## src/rtl/fp_add_norm_pipe.sv

```systemverilog
// Two-stage post-normaliser for a floating-point adder: S1 normalises the raw
// signed-magnitude sum, S2 rounds (RNE/RTZ), handles range limits and packs.
module fp_add_norm_pipe #(
  parameter int EXP_W = 5,
  parameter int MAN_W = 10,
  parameter int TAG_W = 4
) (
  input  logic                     clk,
  input  logic                     rst,
  input  logic                     in_valid,
  output logic                     in_ready,
  input  logic                     in_sign,
  input  logic [EXP_W-1:0]         in_exp,
  input  logic [MAN_W+4:0]         in_man,
  input  logic                     in_rnd,
  input  logic [TAG_W-1:0]         in_tag,
  output logic                     out_valid,
  input  logic                     out_ready,
  output logic [EXP_W+MAN_W:0]     out_result,
  output logic                     out_overflow,
  output logic                     out_underflow,
  output logic [TAG_W-1:0]         out_tag
);

  localparam int EW   = EXP_W + 2;
  localparam int LZ_W = $clog2(MAN_W + 4);
  localparam logic signed [EW-1:0] EMAX  = EW'((1 << EXP_W) - 1);
  localparam logic signed [EW-1:0] EZERO = '0;

  // S1 registers
  logic                   s1_valid;
  logic                   s1_sign;
  logic signed [EW-1:0]   s1_exp;
  logic [MAN_W+3:0]       s1_man;
  logic                   s1_rnd;
  logic [TAG_W-1:0]       s1_tag;
  logic                   s1_special;
  logic                   s1_zero;

  logic s2_valid;
  logic s2_load;

  assign s2_load   = !s2_valid | out_ready;
  assign in_ready  = !s1_valid | s2_load;
  assign out_valid = s2_valid;

  // ---------------- S1: normalise ----------------
  logic [MAN_W+3:0]     body;
  logic [LZ_W-1:0]      lz;
  logic [MAN_W+3:0]     norm_man;
  logic signed [EW-1:0] norm_exp;

  assign body = in_man[MAN_W+3:0];

  // Scanning upward leaves lz set by the highest one bit.
  always_comb begin
    lz = LZ_W'(MAN_W + 3);
    for (int i = 0; i <= MAN_W + 3; i++) begin
      if (body[i]) lz = LZ_W'(MAN_W + 3 - i);
    end
  end

  always_comb begin
    if (in_man[MAN_W+4]) begin
      norm_man = {in_man[MAN_W+4:2], in_man[1] | in_man[0]};
      norm_exp = $signed({2'b00, in_exp}) + EW'(1);
    end else begin
      norm_man = body << lz;
      norm_exp = $signed({2'b00, in_exp}) - $signed(EW'(lz));
    end
  end

  always_ff @(posedge clk or posedge rst) begin
    if (rst) begin
      s1_valid   <= 1'b0;
      s1_sign    <= 1'b0;
      s1_exp     <= '0;
      s1_man     <= '0;
      s1_rnd     <= 1'b0;
      s1_tag     <= '0;
      s1_special <= 1'b0;
      s1_zero    <= 1'b0;
    end else if (in_ready) begin
      s1_valid <= in_valid;
      if (in_valid) begin
        s1_sign    <= in_sign;
        s1_exp     <= norm_exp;
        s1_man     <= norm_man;
        s1_rnd     <= in_rnd;
        s1_tag     <= in_tag;
        s1_special <= &in_exp;
        s1_zero    <= ~|in_man;
      end
    end
  end

  // ---------------- S2: round and pack ----------------
  logic                   rnd_inc;
  logic [MAN_W:0]         frac_sum;
  logic signed [EW-1:0]   exp_r;
  logic [EXP_W+MAN_W:0]   pk_result;
  logic                   pk_ovf;
  logic                   pk_unf;

  assign rnd_inc  = !s1_rnd & s1_man[2] & (s1_man[1] | s1_man[0] | s1_man[3]);
  assign frac_sum = {1'b0, s1_man[MAN_W+2:3]} + (MAN_W+1)'(rnd_inc);
  // A carry out of the fraction leaves it all-zero, so only the exponent moves.
  assign exp_r    = s1_exp + $signed(EW'(frac_sum[MAN_W]));

  always_comb begin
    pk_result = {s1_sign, exp_r[EXP_W-1:0], frac_sum[MAN_W-1:0]};
    pk_ovf    = 1'b0;
    pk_unf    = 1'b0;
    if (s1_special) begin
      pk_result = {s1_sign, {EXP_W{1'b1}}, {MAN_W{1'b0}}};
    end else if (s1_zero) begin
      pk_result = '0;
    end else if (exp_r <= EZERO) begin
      pk_result = {s1_sign, {(EXP_W+MAN_W){1'b0}}};
      pk_unf    = 1'b1;
    end else if (exp_r >= EMAX) begin
      pk_ovf = 1'b1;
      if (s1_rnd) pk_result = {s1_sign, {(EXP_W-1){1'b1}}, 1'b0, {MAN_W{1'b1}}};
      else        pk_result = {s1_sign, {EXP_W{1'b1}}, {MAN_W{1'b0}}};
    end
  end

  always_ff @(posedge clk or posedge rst) begin
    if (rst) begin
      s2_valid      <= 1'b0;
      out_result    <= '0;
      out_overflow  <= 1'b0;
      out_underflow <= 1'b0;
      out_tag       <= '0;
    end else if (s2_load) begin
      s2_valid <= s1_valid;
      if (s1_valid) begin
        out_result    <= pk_result;
        out_overflow  <= pk_ovf;
        out_underflow <= pk_unf;
        out_tag       <= s1_tag;
      end
    end
  end

endmodule

```

## config.mk

```make
export PLATFORM = asap7
export DESIGN_NAME = fp_add_norm_pipe
export DESIGN_NICKNAME = d
export VERILOG_FILES = /design/src/rtl/fp_add_norm_pipe.sv
export SDC_FILE = /design/constraint.sdc
export NUM_CORES = 1
export LEC_CHECK = 0
export BUFFER_PORTS_ARGS = -buffer_cell BUFx4_ASAP7_75t_R
export CORE_ASPECT_RATIO = 1.5
export CORE_MARGIN = 0.75
export CORE_UTILIZATION = 27
export CORNER = TC
export CTS_BUF_LIST = BUFx8_ASAP7_75t_R BUFx16f_ASAP7_75t_R
export CTS_CLUSTER_DIAMETER = 20
export DETAILED_ROUTE_END_ITERATION = 7
export HOLD_SLACK_MARGIN = 3.0
export SYNTH_ARGS = -nofsm -noshare
export SYNTH_HDL_FRONTEND = slang
export SYNTH_SLANG_ARGS = --single-unit
```

## constraint.sdc

```tcl
# times in ps, capacitances in fF
create_clock -name clk -period 875 [get_ports clk]
set_input_delay 175 -clock clk [delete_from_list [all_inputs] [get_ports clk]]
set_output_delay 175 -clock clk [all_outputs]
set_load 0.5 [all_outputs]
```

---- Word-level counts from Yosys, hierarchy flattened ----
Cells that the tools add are included.
word-level totals
  bits in registers ....................... 52
  latch bits .............................. 0
  bits in writable memories ............... 0
  ROM bits ................................ 0
  input bits .............................. 30
  output and inout port bits .............. 24
  word-level logic and storage cells ...... 62
  memories ................................ 0
operators by class
  add/sub/neg operators ................... 4
  multiply operators ...................... 0
  divide/modulo/power cells ............... 0
  order comparisons ....................... 2
  eq/ne operators ......................... 0
  shift operators ......................... 1
  mux-type cells .......................... 27
  bitwise gates (word level) .............. 7
  reductions and logical operators ........ 8
operators by type and width
  kind                                                                   number
  4-bit two-way mux                                                      12
  16-bit two-way mux                                                     2
  15-bit two-way mux                                                     2
  15-bit OR reduction                                                    1
  14-bit by 4-bit << shifter with 13-bit output                          1
  13-bit two-way mux                                                     1
  10-bit by 1-bit adder with 11-bit output                               1
  11-bit two-way mux                                                     1
  1-bit two-way mux                                                      8
  7-bit by 2-bit adder with 7-bit output                                 1
  7-bit by 6-bit >= comparator with 1-bit output, second input constant  1
  7-bit by 1-bit <= comparator with 1-bit output, second input constant  1
  7-bit two-way mux                                                      1
  5-bit by 1-bit adder with 6-bit output, second input constant          1
  5-bit by 4-bit subtractor with 6-bit output                            1
  1-bit OR                                                               5
  5-bit AND reduction                                                    1
  1-bit logical NOT                                                      4
  2-bit AND reduction                                                    2
  1-bit bitwise AND                                                      2

---- Logic depth before layout (Yosys ltp) ----
Gate-level depths: netlist of run 1.
  word-level depth ........................ 15
  mapped depth ............................ 11
  gate-level depth less buffers ........... 9

---- Least setup slack after synthesis of run 1 ----
No wires, ideal clock.
  path type ............................... input to register
  start ................................... input port in_man[8]
  end ..................................... register s1_exp[2]
  setup time .............................. 18.8 ps
  arrival time ............................ 489.0 ps
  data required time ...................... 856.2 ps
  slack ................................... 367.1 ps
  stages .................................. 11
  path buffers ............................ 2
  cell sequence ........................... BUFx2 NOR2x1 OA211x2 AND2x2 INVx1 BUFx2 FAx1 XNOR2x2 AO21x1 XOR2x2 OA21x2
between the ends
  cells in the longest elaborated chain, start to end .. 8
RTL lines
  what                                         line  text
  from (decl)                                  14    input logic [MAN_W+4:0] in_man,
  4-bit two-way mux (6 in series)              59    if (body[i]) lz = LZ_W'(MAN_W + 3 - i);
  5-bit by 4-bit subtractor with 6-bit output  69    norm_exp = $signed({2'b00, in_exp}) - $signed(EW'(lz));
  7-bit two-way mux                            64    if (in_man[MAN_W+4]) begin
  to (signal assigned)                         87    s1_exp <= norm_exp;
  to (decl)                                    33    logic signed [EW-1:0] s1_exp;
No other way between the ends.
A chain may end at the register's enable or synchronous reset.

---- Worst setup path after layout of run 1 ----
  start ................................... input port in_man[8]
  end ..................................... register s1_man[11]
between the ends
  cells in the longest elaborated chain, start to end .. 8
RTL lines
  what                                             line  text
  4-bit two-way mux (6 in series)                  59
  14-bit by 4-bit << shifter with 13-bit output *  68    norm_man = body << lz;
  13-bit two-way mux *                             64
  to (signal assigned)                             88    s1_man <= norm_man;
  to (decl)                                        34    logic [MAN_W+3:0] s1_man;
Mark *: on every way between the ends. The rest lies on a longest branch, timed or not.

==> Flow_metrics.wiki, run 1 <==
{| class="wikitable"
! Metric !! Value
|-
| Worst ir drop on vdd || between 1 and 1.5 mV
|-
| Die footprint || 269 µm²
|-
| Clk pwr share || 0.195
|-
| Row count || 67
|-
| Critical setup path kind || primary input to flop
|-
| M2 WL || approximately 460 µm
|-
| Detailed-router iteration count before antenna repair || 4
|-
| Count of state elements after synthesis || 52
|-
| Post-synthesis cell count || 463
|-
| Amount of wire on M4 after detailed routing || between 60 and 70 µm
|-
| Gate power share || 0.400
|-
| Layout fillers || 1,069
|-
| Final-layout worst hold slack || around 56 ps
|-
| Total CTS buffers || 5
|-
| Synthesis Warnings || 1
|-
| Share of total power in sequential cells || 0.405
|-
| Leak pwr || around 0.048 µW
|-
| Cell-internal power || 150 µW
|-
| Overflow after GRT || 0
|-
| Most used flip-flop cell after synthesis || DFFASRHQNx1_ASAP7_75t_R
|-
| Starting utilization of the core area || 0.273
|-
| Clock-pin transition on the worst setup and hold timing paths || 19 ps
|-
| Crit end category || flop
|-
| Post-route cell area || roughly 70 µm²
|-
| Height of the die || 19.7 µm
|-
| Final weighted congestion in routability-driven placement || around 0.54
|-
| Top cell by count, worst path || OA211x2_ASAP7_75t_R
|-
| Grt M3 use || 0.134
|-
| Largest net degree at the start of global routing || 53
|-
| Maximum clock frequency || between 1.5 and 2 GHz
|-
| Startpoint of the worst register-to-register path || s1_man[7]
|-
| Clock net sink count || 52
|-
| Port Buffer Count || 53
|-
| R2R depth || 8
|-
| Slew headroom || 0.241
|-
| Source-to-sink clock delay at the later pin of the worst-skew pair || between 40 and 50 ps
|-
| Hold Crit Start || out_overflow
|-
| Count of final hold-check violations || 0
|-
| Mean instance size in the synthesized netlist || 0.129 µm²
|-
| R2r setup slk || roughly 400 ps
|-
| CP arrival || approximately 570 ps
|-
| Floorplan die width || between 10 and 15 µm
|-
| Cell accounting for the most synthesized area || DFFASRHQNx1_ASAP7_75t_R
|-
| Number of post-CTS setup repair buffers || 0
|-
| Worst Path Max Fanout || 18
|-
| Ratio of total power to cell area || around 3200 mW/mm²
|-
| Synth top cells by count || 52 x DFFASRHQNx1_ASAP7_75t_R, 51 x INVx1_ASAP7_75t_R, 40 x OA21x2_ASAP7_75t_R, 31 x AND2x2_ASAP7_75t_R, 28 x OR3x1_ASAP7_75t_R
|-
| CP Cell Sequence || BUFx4 -> NOR2x1 -> OA211x2 -> AND2x2 -> INVx1 -> OA211x2 -> OR4x1 -> AND3x1 -> OR4x1 -> OA211x2
|-
| Vias || ~4,400
|-
| Final WL || about 1300 µm
|-
| Crit Reg-Reg Endpoint || out_result[5]
|-
| Proportion of synthesized chip area in sequential cells || 0.330
|-
| CTS tree || done
|-
| Cell total after placement || approximately 670
|-
| Tightest Pin Transition || 243 ps
|-
| Global router's overall resource usage || 0.0590
|-
| Most frequent cell after synthesis || DFFASRHQNx1_ASAP7_75t_R
|-
| Number of global-route vias before repair || 4,262
|-
| Share of final-layout standard cells stronger than drive strength 1 || 0.339
|-
| Cells on Worst Hold Path || 1
|-
| Antenna viol nets, final || 0
|-
| M2 Use GR || 0.122
|-
| Synthesized cell area || 59.7 µm²
|-
| Net switching share of the total power || 0.338
|-
| Wirelength per Cell || 1.85 µm
|-
| M4 Resource Use GR || 0.00850
|-
| Total M3 wirelength after detailed routing || approximately 700 µm
|-
| Type of element launching the critical path || primary input
|-
| Area occupied by registers || just under 20 µm²
|-
| PostCTS Resize Cnt || 0
|-
| Post-DP Area || approximately 69 µm²
|-
| Required arrival time at the worst endpoint || 919 ps
|-
| NetSw || ~77 µW
|-
| Busiest layer in global routing || M3
|-
| Setup-failing EPs final || 0
|-
| Number of hold-repair buffers added at the cts stage || 0
|-
| Final Max Slew Viols || 0
|-
| Highest-delay cell along the critical path || OA211x2_ASAP7_75t_R
|-
| Deepest level of the CTS H-tree || 2
|-
| Fin crit period || roughly 530 ps
|-
| Buffer levels on the longest clock path || 2
|-
| Clk root buf || BUFx8_ASAP7_75t_R
|-
| Maxcap violations || 0
|-
| Top post-synthesis cells by area || DFFASRHQNx1_ASAP7_75t_R 33%, OA21x2_ASAP7_75t_R 6.8%, AND2x2_ASAP7_75t_R 4.5%, OR3x1_ASAP7_75t_R 4.1%, INVx1_ASAP7_75t_R 3.7%
|-
| Number of remaining DRC errors || 0
|-
| DPL Wire Length || slightly above 1000 µm
|-
| Number of library cell types mapped by synthesis || 39
|-
| Clock tree skew after final layout || approximately 2.8 ps
|-
| RSZ-0062 raised after global routing || false
|-
| Setup TNS after final layout || 0 ps
|-
| Post-synth ARST share || 1.00
|-
| Total area of multi-input combinational cells || roughly 35 µm²
|-
| Run status || finished clean
|-
| Vias per inst || 6.45
|-
| Core outline area || 219 µm²
|-
| Top-Level Pins || 54
|-
| Top cell type's share of synthesized area || 0.330
|-
| Starting DRT DRC Count || between 100 and 150
|-
| Type of the most critical hold path || flop to flop
|-
| Number of nets in the final layout || ~580
|-
| Growth of design area from synthesis to finish || 17.4%
|-
| Hold path endpoint || out_overflow
|-
| Final period utilization || 0.604
|-
| Number of inserted diodes || 0
|-
| Wire length of the first global-routing pass || a little over 2000 µm
|-
| Longest individual stage delay on the worst path || roughly 65 ps
|-
| Count of non-filler cells in the finished layout || 680
|-
| Pwr Total || 226 µW
|}
## routing by layer
layer | share of wire | vias up
M5 | 0.034 | 0
M3 | 0.55 | 198
M6 | 0 | 0
M2 | 0.36 | 2411
M1 | - | 1746
M7 | 0 | -
M4 | 0.053 | 34
## worst max-delay path: cells and delay by family
| kind | cells | cell delay [ps] |
|---|---|---|
| AND/OR/NAND/NOR | 5 | 165 |
| AO/OA/AOI/OAI | 3 | 138 |
| buffers and inverters | 2 | 90 |
## state kept, by name (all words and copies together), names as in the netlist, 4 cells and up
register and flops:
s1_man 13, s1_exp 7, out_tag 4, s1_tag 4, out_result 16
## stage by stage
| step | setup slack (ps) | util |
|---|---|---|
| floorplan | 367 | - |
| global placement | 305 | 0.315 |
| detailed placement | 298 | 0.315 |
| CTS | 351 | 0.320 |
| global route | 339 | 0.320 |
| finish | 346 | 0.320 |
## cells by family after synthesis
kind of cell,Yosys count,share of synthesized area
AO/OA/AOI/OAI,142,0.282
XOR/XNOR,17,0.0459
adder cells (fa/ha/maj),1,0.00342
buffers and inverters,81,0.0769
flip-flops,52,0.330
other,1,0.000733
AND/OR/NAND/NOR,169,0.261
## cell type report
class                   count  share of cell area
clock buffers               5              0.0125
clock inverters             3             0.00312
inverters                  51              0.0320
multi-input cells         329               0.504
flip-flops and latches     52               0.281
well taps                 134              0.0558
tie cells                  52              0.0325
repair buffers             54              0.0784
## worst max-delay path by stage
stage / end / startpoint / slack (ps)
2_1_floorplan: s1_exp[2] / in_man[8] / 367
3_3_place_gp: s1_man[11] / in_man[8] / 305
3_5_place_dp: s1_man[11] / in_man[8] / 298
4_1_cts: s1_man[11] / in_man[8] / 351
5_1_grt: s1_man[11] / in_man[8] / 339
6_report: s1_man[11] / in_man[8] / 346
## placed cells by master, fill, tap and decap left out, drive strengths merged
cell,netlist,routed
FA,1,1
TIEHI,1,52
AO211,1,1
OR5,5,5
AO31,3,3
XOR2,5,5
AOI21,6,6
OA211,14,14
AOI211,3,3
AO32,8,8
DFFASRHQN,52,52
AND3,23,23
XNOR2,12,12
OR4,15,15
OA21,40,40
OAI22,10,10
AOI22,3,3
AOI221,1,1
AND2,31,31
OR2,12,12
AO22,3,3
OR3,29,29
AND4,4,4
OA22,1,1
BUF,30,59
NAND3,2,2
NOR3,1,1
OAI21,11,11
AO21,25,25
NAND2,25,25
INV,51,54
NOR2,22,22
AO221,13,13
## power groups by stage
stage                     Combinational (µW)  Clock (µW)  Sequential, µW
final                                   90.6        44.1            91.6
after global routing                    95.5        46.9            93.0
after CTS                               91.3        44.8            91.9
after detailed placement                91.1           0            93.5
after global placement                  90.4           0            93.2
after floorplan                         70.2           0            89.6
Power figures use the tool's default switching activity.
==> run 2, diff against run 1 <==
--- a/config.mk
+++ b/config.mk
@@ -5,6 +5,7 @@
 export SDC_FILE = /design/constraint.sdc
 export NUM_CORES = 1
 export LEC_CHECK = 0
+export ABC_AREA = 1
 export BUFFER_PORTS_ARGS = -buffer_cell BUFx4_ASAP7_75t_R
 export CORE_ASPECT_RATIO = 1.5
 export CORE_MARGIN = 0.75
==> constraint.sdc (replaced) <==
# times in ps, capacitances in fF
create_clock -name clk -period 458 [get_ports clk]
set_input_delay 91.6 -clock clk [delete_from_list [all_inputs] [get_ports clk]]
set_output_delay 91.6 -clock clk [all_outputs]
set_load 0.5 [all_outputs]
==> run 2 against run 1 <==
  * Clock skew shrank 0.32 ps
  * Power grew 96%
  * Worst hold slack gained 0.89 ps
  * Global-route usage shrank 0.25 points
  * Synthesized cell count grew 7.6%
  * First-iteration DRC count shrank 80%
  * Die area grew 2.5%
  * Design area grew 5.6%
  * Synthesized area grew 2.8%
  * Core utilization grew 0.84 points
  * Critical endpoint is now out_result[13]
==> Flow_metrics.wiki, run 2 <==
{| class="wikitable"
! Metric !! Value
|-
| Run status || finished clean
|-
| Setup Slack @ Placement || approximately 17 ps
|-
| Most common cell after layout, fill and taps aside || INVx1_ASAP7_75t_R
|-
| Top-Level Pins || 54
|-
| Clock-pin transition on the worst setup and hold timing paths || between 15 and 20 ps
|-
| Height of the die || 20.0 µm
|-
| Vias per inst || approximately 5.7
|-
| Growth of design area from synthesis to finish || 20.6%
|-
| Top post-synthesis cells by area || DFFASRHQNx1_ASAP7_75t_R 32%, OAI21x1_ASAP7_75t_R 10%, NOR2x1_ASAP7_75t_R 9.3%, AOI21x1_ASAP7_75t_R 7.8%, NAND2x1_ASAP7_75t_R 7.0%
|-
| Worst ir drop on vdd || about 1.7 mV
|-
| CTS tree || done
|-
| Highest-delay cell along the critical path || DFFASRHQNx1_ASAP7_75t_R
|-
| Cell total after placement || ~730
|-
| Type of the most critical hold path || primary input to flop
|-
| Critical setup path kind || flop to flop
|-
| Number of hold-repair buffers added at the cts stage || 0
|-
| Top register by number of flip-flops || out_result
|-
| Source-to-sink clock delay at the later pin of the worst-skew pair || 50 ps
|-
| Setup TNS after final layout || 0 ps
|-
| Top cell by count, worst path || NOR2x2_ASAP7_75t_R
|-
| Top cell type's share of synthesized area || 0.321
|-
| PostCTS Resize Cnt || 0
|-
| Floorplan die width || between 10 and 15 µm
|-
| Final WS setup || 36.1 ps
|-
| Detailed-router iteration count before antenna repair || 2
|-
| Number of remaining DRC errors || 0
|-
| Wirelength per Cell || approximately 1.6 µm
|-
| Slew headroom || 0.288
|-
| Count of state elements after synthesis || 52
|-
| Biggest registers after layout || out_result: 16 flops, s1_man: 13 flops, s1_exp: 7 flops
|-
| Longest individual stage delay on the worst path || 79 ps
|-
| Starting utilization of the core area || 0.273
|-
| Tightest Pin Transition || between 200 and 250 ps
|-
| Crit end category || flop
|-
| Synth top cells by count || 81 x INVx1_ASAP7_75t_R, 65 x NOR2x1_ASAP7_75t_R, 54 x OAI21x1_ASAP7_75t_R, 52 x DFFASRHQNx1_ASAP7_75t_R, 49 x NAND2x1_ASAP7_75t_R
|-
| Share of final-layout standard cells stronger than drive strength 1 || 0.217
|-
| Die footprint || around 280 µm²
|-
| Row count || 68
|-
| Fin crit period || ~420 ps
|-
| Synthesized cell area || just over 60 µm²
|-
| Port Buffer Count || 53
|-
| RSZ-0062 raised after global routing || false
|-
| Largest net degree at the start of global routing || 53
|-
| Buffer levels on the longest clock path || 2
|-
| Number of library cell types mapped by synthesis || 33
|-
| CP Cell Sequence || INVx3 -> NOR2x2 -> NAND2x2 -> NOR3x2 -> NAND3x2 -> NOR2x2 -> NAND2x2 -> NOR2x1 -> XOR2x2 -> INVx3 -> NOR2x2 -> INVx4 -> NAND2x1 -> NAND2x1 -> AOI21x1
|-
| Number of inserted diodes || 0
|-
| Setup-failing EPs final || 0
|-
| Core outline area || 225 µm²
|-
| DPL Wire Length || roughly 1000 µm
|-
| Worst Path Max Fanout || 9
|-
| Proportion of synthesized chip area in sequential cells || 0.321
|-
| Ratio of total power to cell area || 5990 mW/mm²
|-
| Maximum clock frequency || ~2.4 GHz
|-
| Number of global-route vias before repair || roughly 4,200
|-
| Maxcap violations || 0
|-
| Required arrival time at the worst endpoint || 490 ps
|-
| Clock net sink count || between 50 and 60
|-
| Clock tree skew after final layout || around 2.5 ps
|-
| Final WL || roughly 1200 µm
|-
| Layout fillers || 1,168
|-
| Cell accounting for the most synthesized area || DFFASRHQNx1_ASAP7_75t_R
|-
| Post-synth ARST share || 1.00
|-
| Count of non-filler cells in the finished layout || 741
|-
| Largest register FFs || 16
|-
| Total CTS buffers || 5
|-
| Type of element launching the critical path || flop
|-
| Number of nets in the final layout || roughly 640
|-
| Antenna viol nets, final || 0
|-
| Most frequent cell after synthesis || INVx1_ASAP7_75t_R
|-
| Deepest level of the CTS H-tree || 2
|-
| Global router's overall resource usage || 0.0565
|-
| Most used flip-flop cell after synthesis || DFFASRHQNx1_ASAP7_75t_R
|-
| Final Max Slew Viols || 0
|-
| Count of final hold-check violations || 0
|-
| Overflow after GRT || 0
|-
| Synthesis Warnings || 1
|-
| Final weighted congestion in routability-driven placement || 0.508
|-
| Number of post-CTS setup repair buffers || 0
|-
| Starting DRT DRC Count || 27
|-
| Commonest cells after routing, fill and taps aside || 80 x INVx1_ASAP7_75t_R, 65 x NOR2x1_ASAP7_75t_R, 54 x OAI21x1_ASAP7_75t_R, 53 x BUFx4_ASAP7_75t_R
|-
| Mean instance size in the synthesized netlist || around 0.12 µm²
|-
| Post-synthesis cell count || ~500
|-
| Wire length of the first global-routing pass || approximately 2000 µm
|-
| Leak pwr || about 0.048 µW
|-
| CP arrival || between 400 and 500 ps
|-
| Final period utilization || 0.921
|-
| Clk root buf || BUFx8_ASAP7_75t_R
|-
| Vias || ~4,200
|}
-- run 2: cell types whose count changed in the layout (fill, tap and decap cells not counted), sizes merged, moves of 20 or more --
cell	change
AND2	-20
AOI21	+35
INV	+36
NAND2	+28
NOR2	+47
OA21	-21
OAI21	+43
OR3	-24
-- run 2: path summary, 6_finish.rpt --
check / from / to / slack (ps) / cells after the start
setup / recovery: s1_rnd / out_result[13] / 36 / 15
hold / removal: out_ready / out_valid / 57 / 2
setup reg to reg: s1_rnd / out_result[13] / 36 / 15
hold reg to reg: s1_man[0] / s1_man[0] / 57 / 1
max in group asynchronous: rst / s1_tag[0] / 312 / 2
min in group asynchronous: rst / out_result[0] / 100 / 2
-- run 2: cell families (layout without fill, tap and decap cells) --
logic type | after synthesis | after routing | share of synthesized area
other | 1 | 52 | 0.000713
XOR/XNOR | 10 | 10 | 0.0261
AND/OR/NAND/NOR | 168 | 168 | 0.272
flip-flops | 52 | 52 | 0.321
buffers and inverters | 100 | 156 | 0.0805
AO/OA/AOI/OAI | 166 | 166 | 0.296
adder cells (fa/ha/maj) | 1 | 1 | 0.00333
-- run 2: cell type report --
class,instances,area (µm²),area share
clock buffer,5,0.875,0.0118
clock inverter,3,0.219,0.00296
inverter,87,3.98,0.0538
multi-input combinational,345,36.7,0.496
sequential,52,19.7,0.266
tap,136,3.97,0.0536
tie,52,2.27,0.0307
timing repair buffer,61,6.28,0.0849
-- run 2: layer usage --
| layer | routed length [µm] | vias to the layer above | track usage | share of wire |
|---|---|---|---|---|
| M7 | 0 | - | 0 | 0 |
| M3 | 686 | 102 | 0.132 | 0.57 |
| M2 | 452 | 2328 | 0.112 | 0.37 |
| M4 | 33 | 35 | 0.00816 | 0.027 |
| M5 | 39 | 0 | 0.0188 | 0.032 |
| M6 | 0 | 0 | 0 | 0 |
| M1 | - | 1762 | - | - |
-- run 2: through the flow --
| step | cell area (µm²) | utilization | power (µW) | hold WS, ps |
|---|---|---|---|---|
| final | 74.0 | 0.329 | 443 | 56.8 |
| after global routing | 74.0 | 0.329 | 465 | 53.7 |
| after CTS | 74.0 | 0.329 | 449 | 55.1 |
| after detailed placement | 72.9 | 0.324 | 364 | 58.2 |
| after global placement | 72.9 | 0.324 | 364 | 58.2 |
| after floorplan | 63.6 | - | 311 | 54.7 |
-- run 2: power by group --
part           internal [µW]  total [µW]  switching, µW
clock                   39.9        84.5           44.6
sequential               146         162           15.8
combinational           88.8         197            108
-- run 2: worst max-delay path: cells and delay by family (launching register included) --
kind	cells	cell delay [ps]
buffers and inverters	3	51
XOR/XNOR	1	49
AND/OR/NAND/NOR	10	205
AO/OA/AOI/OAI	1	12
flip-flops	1	79
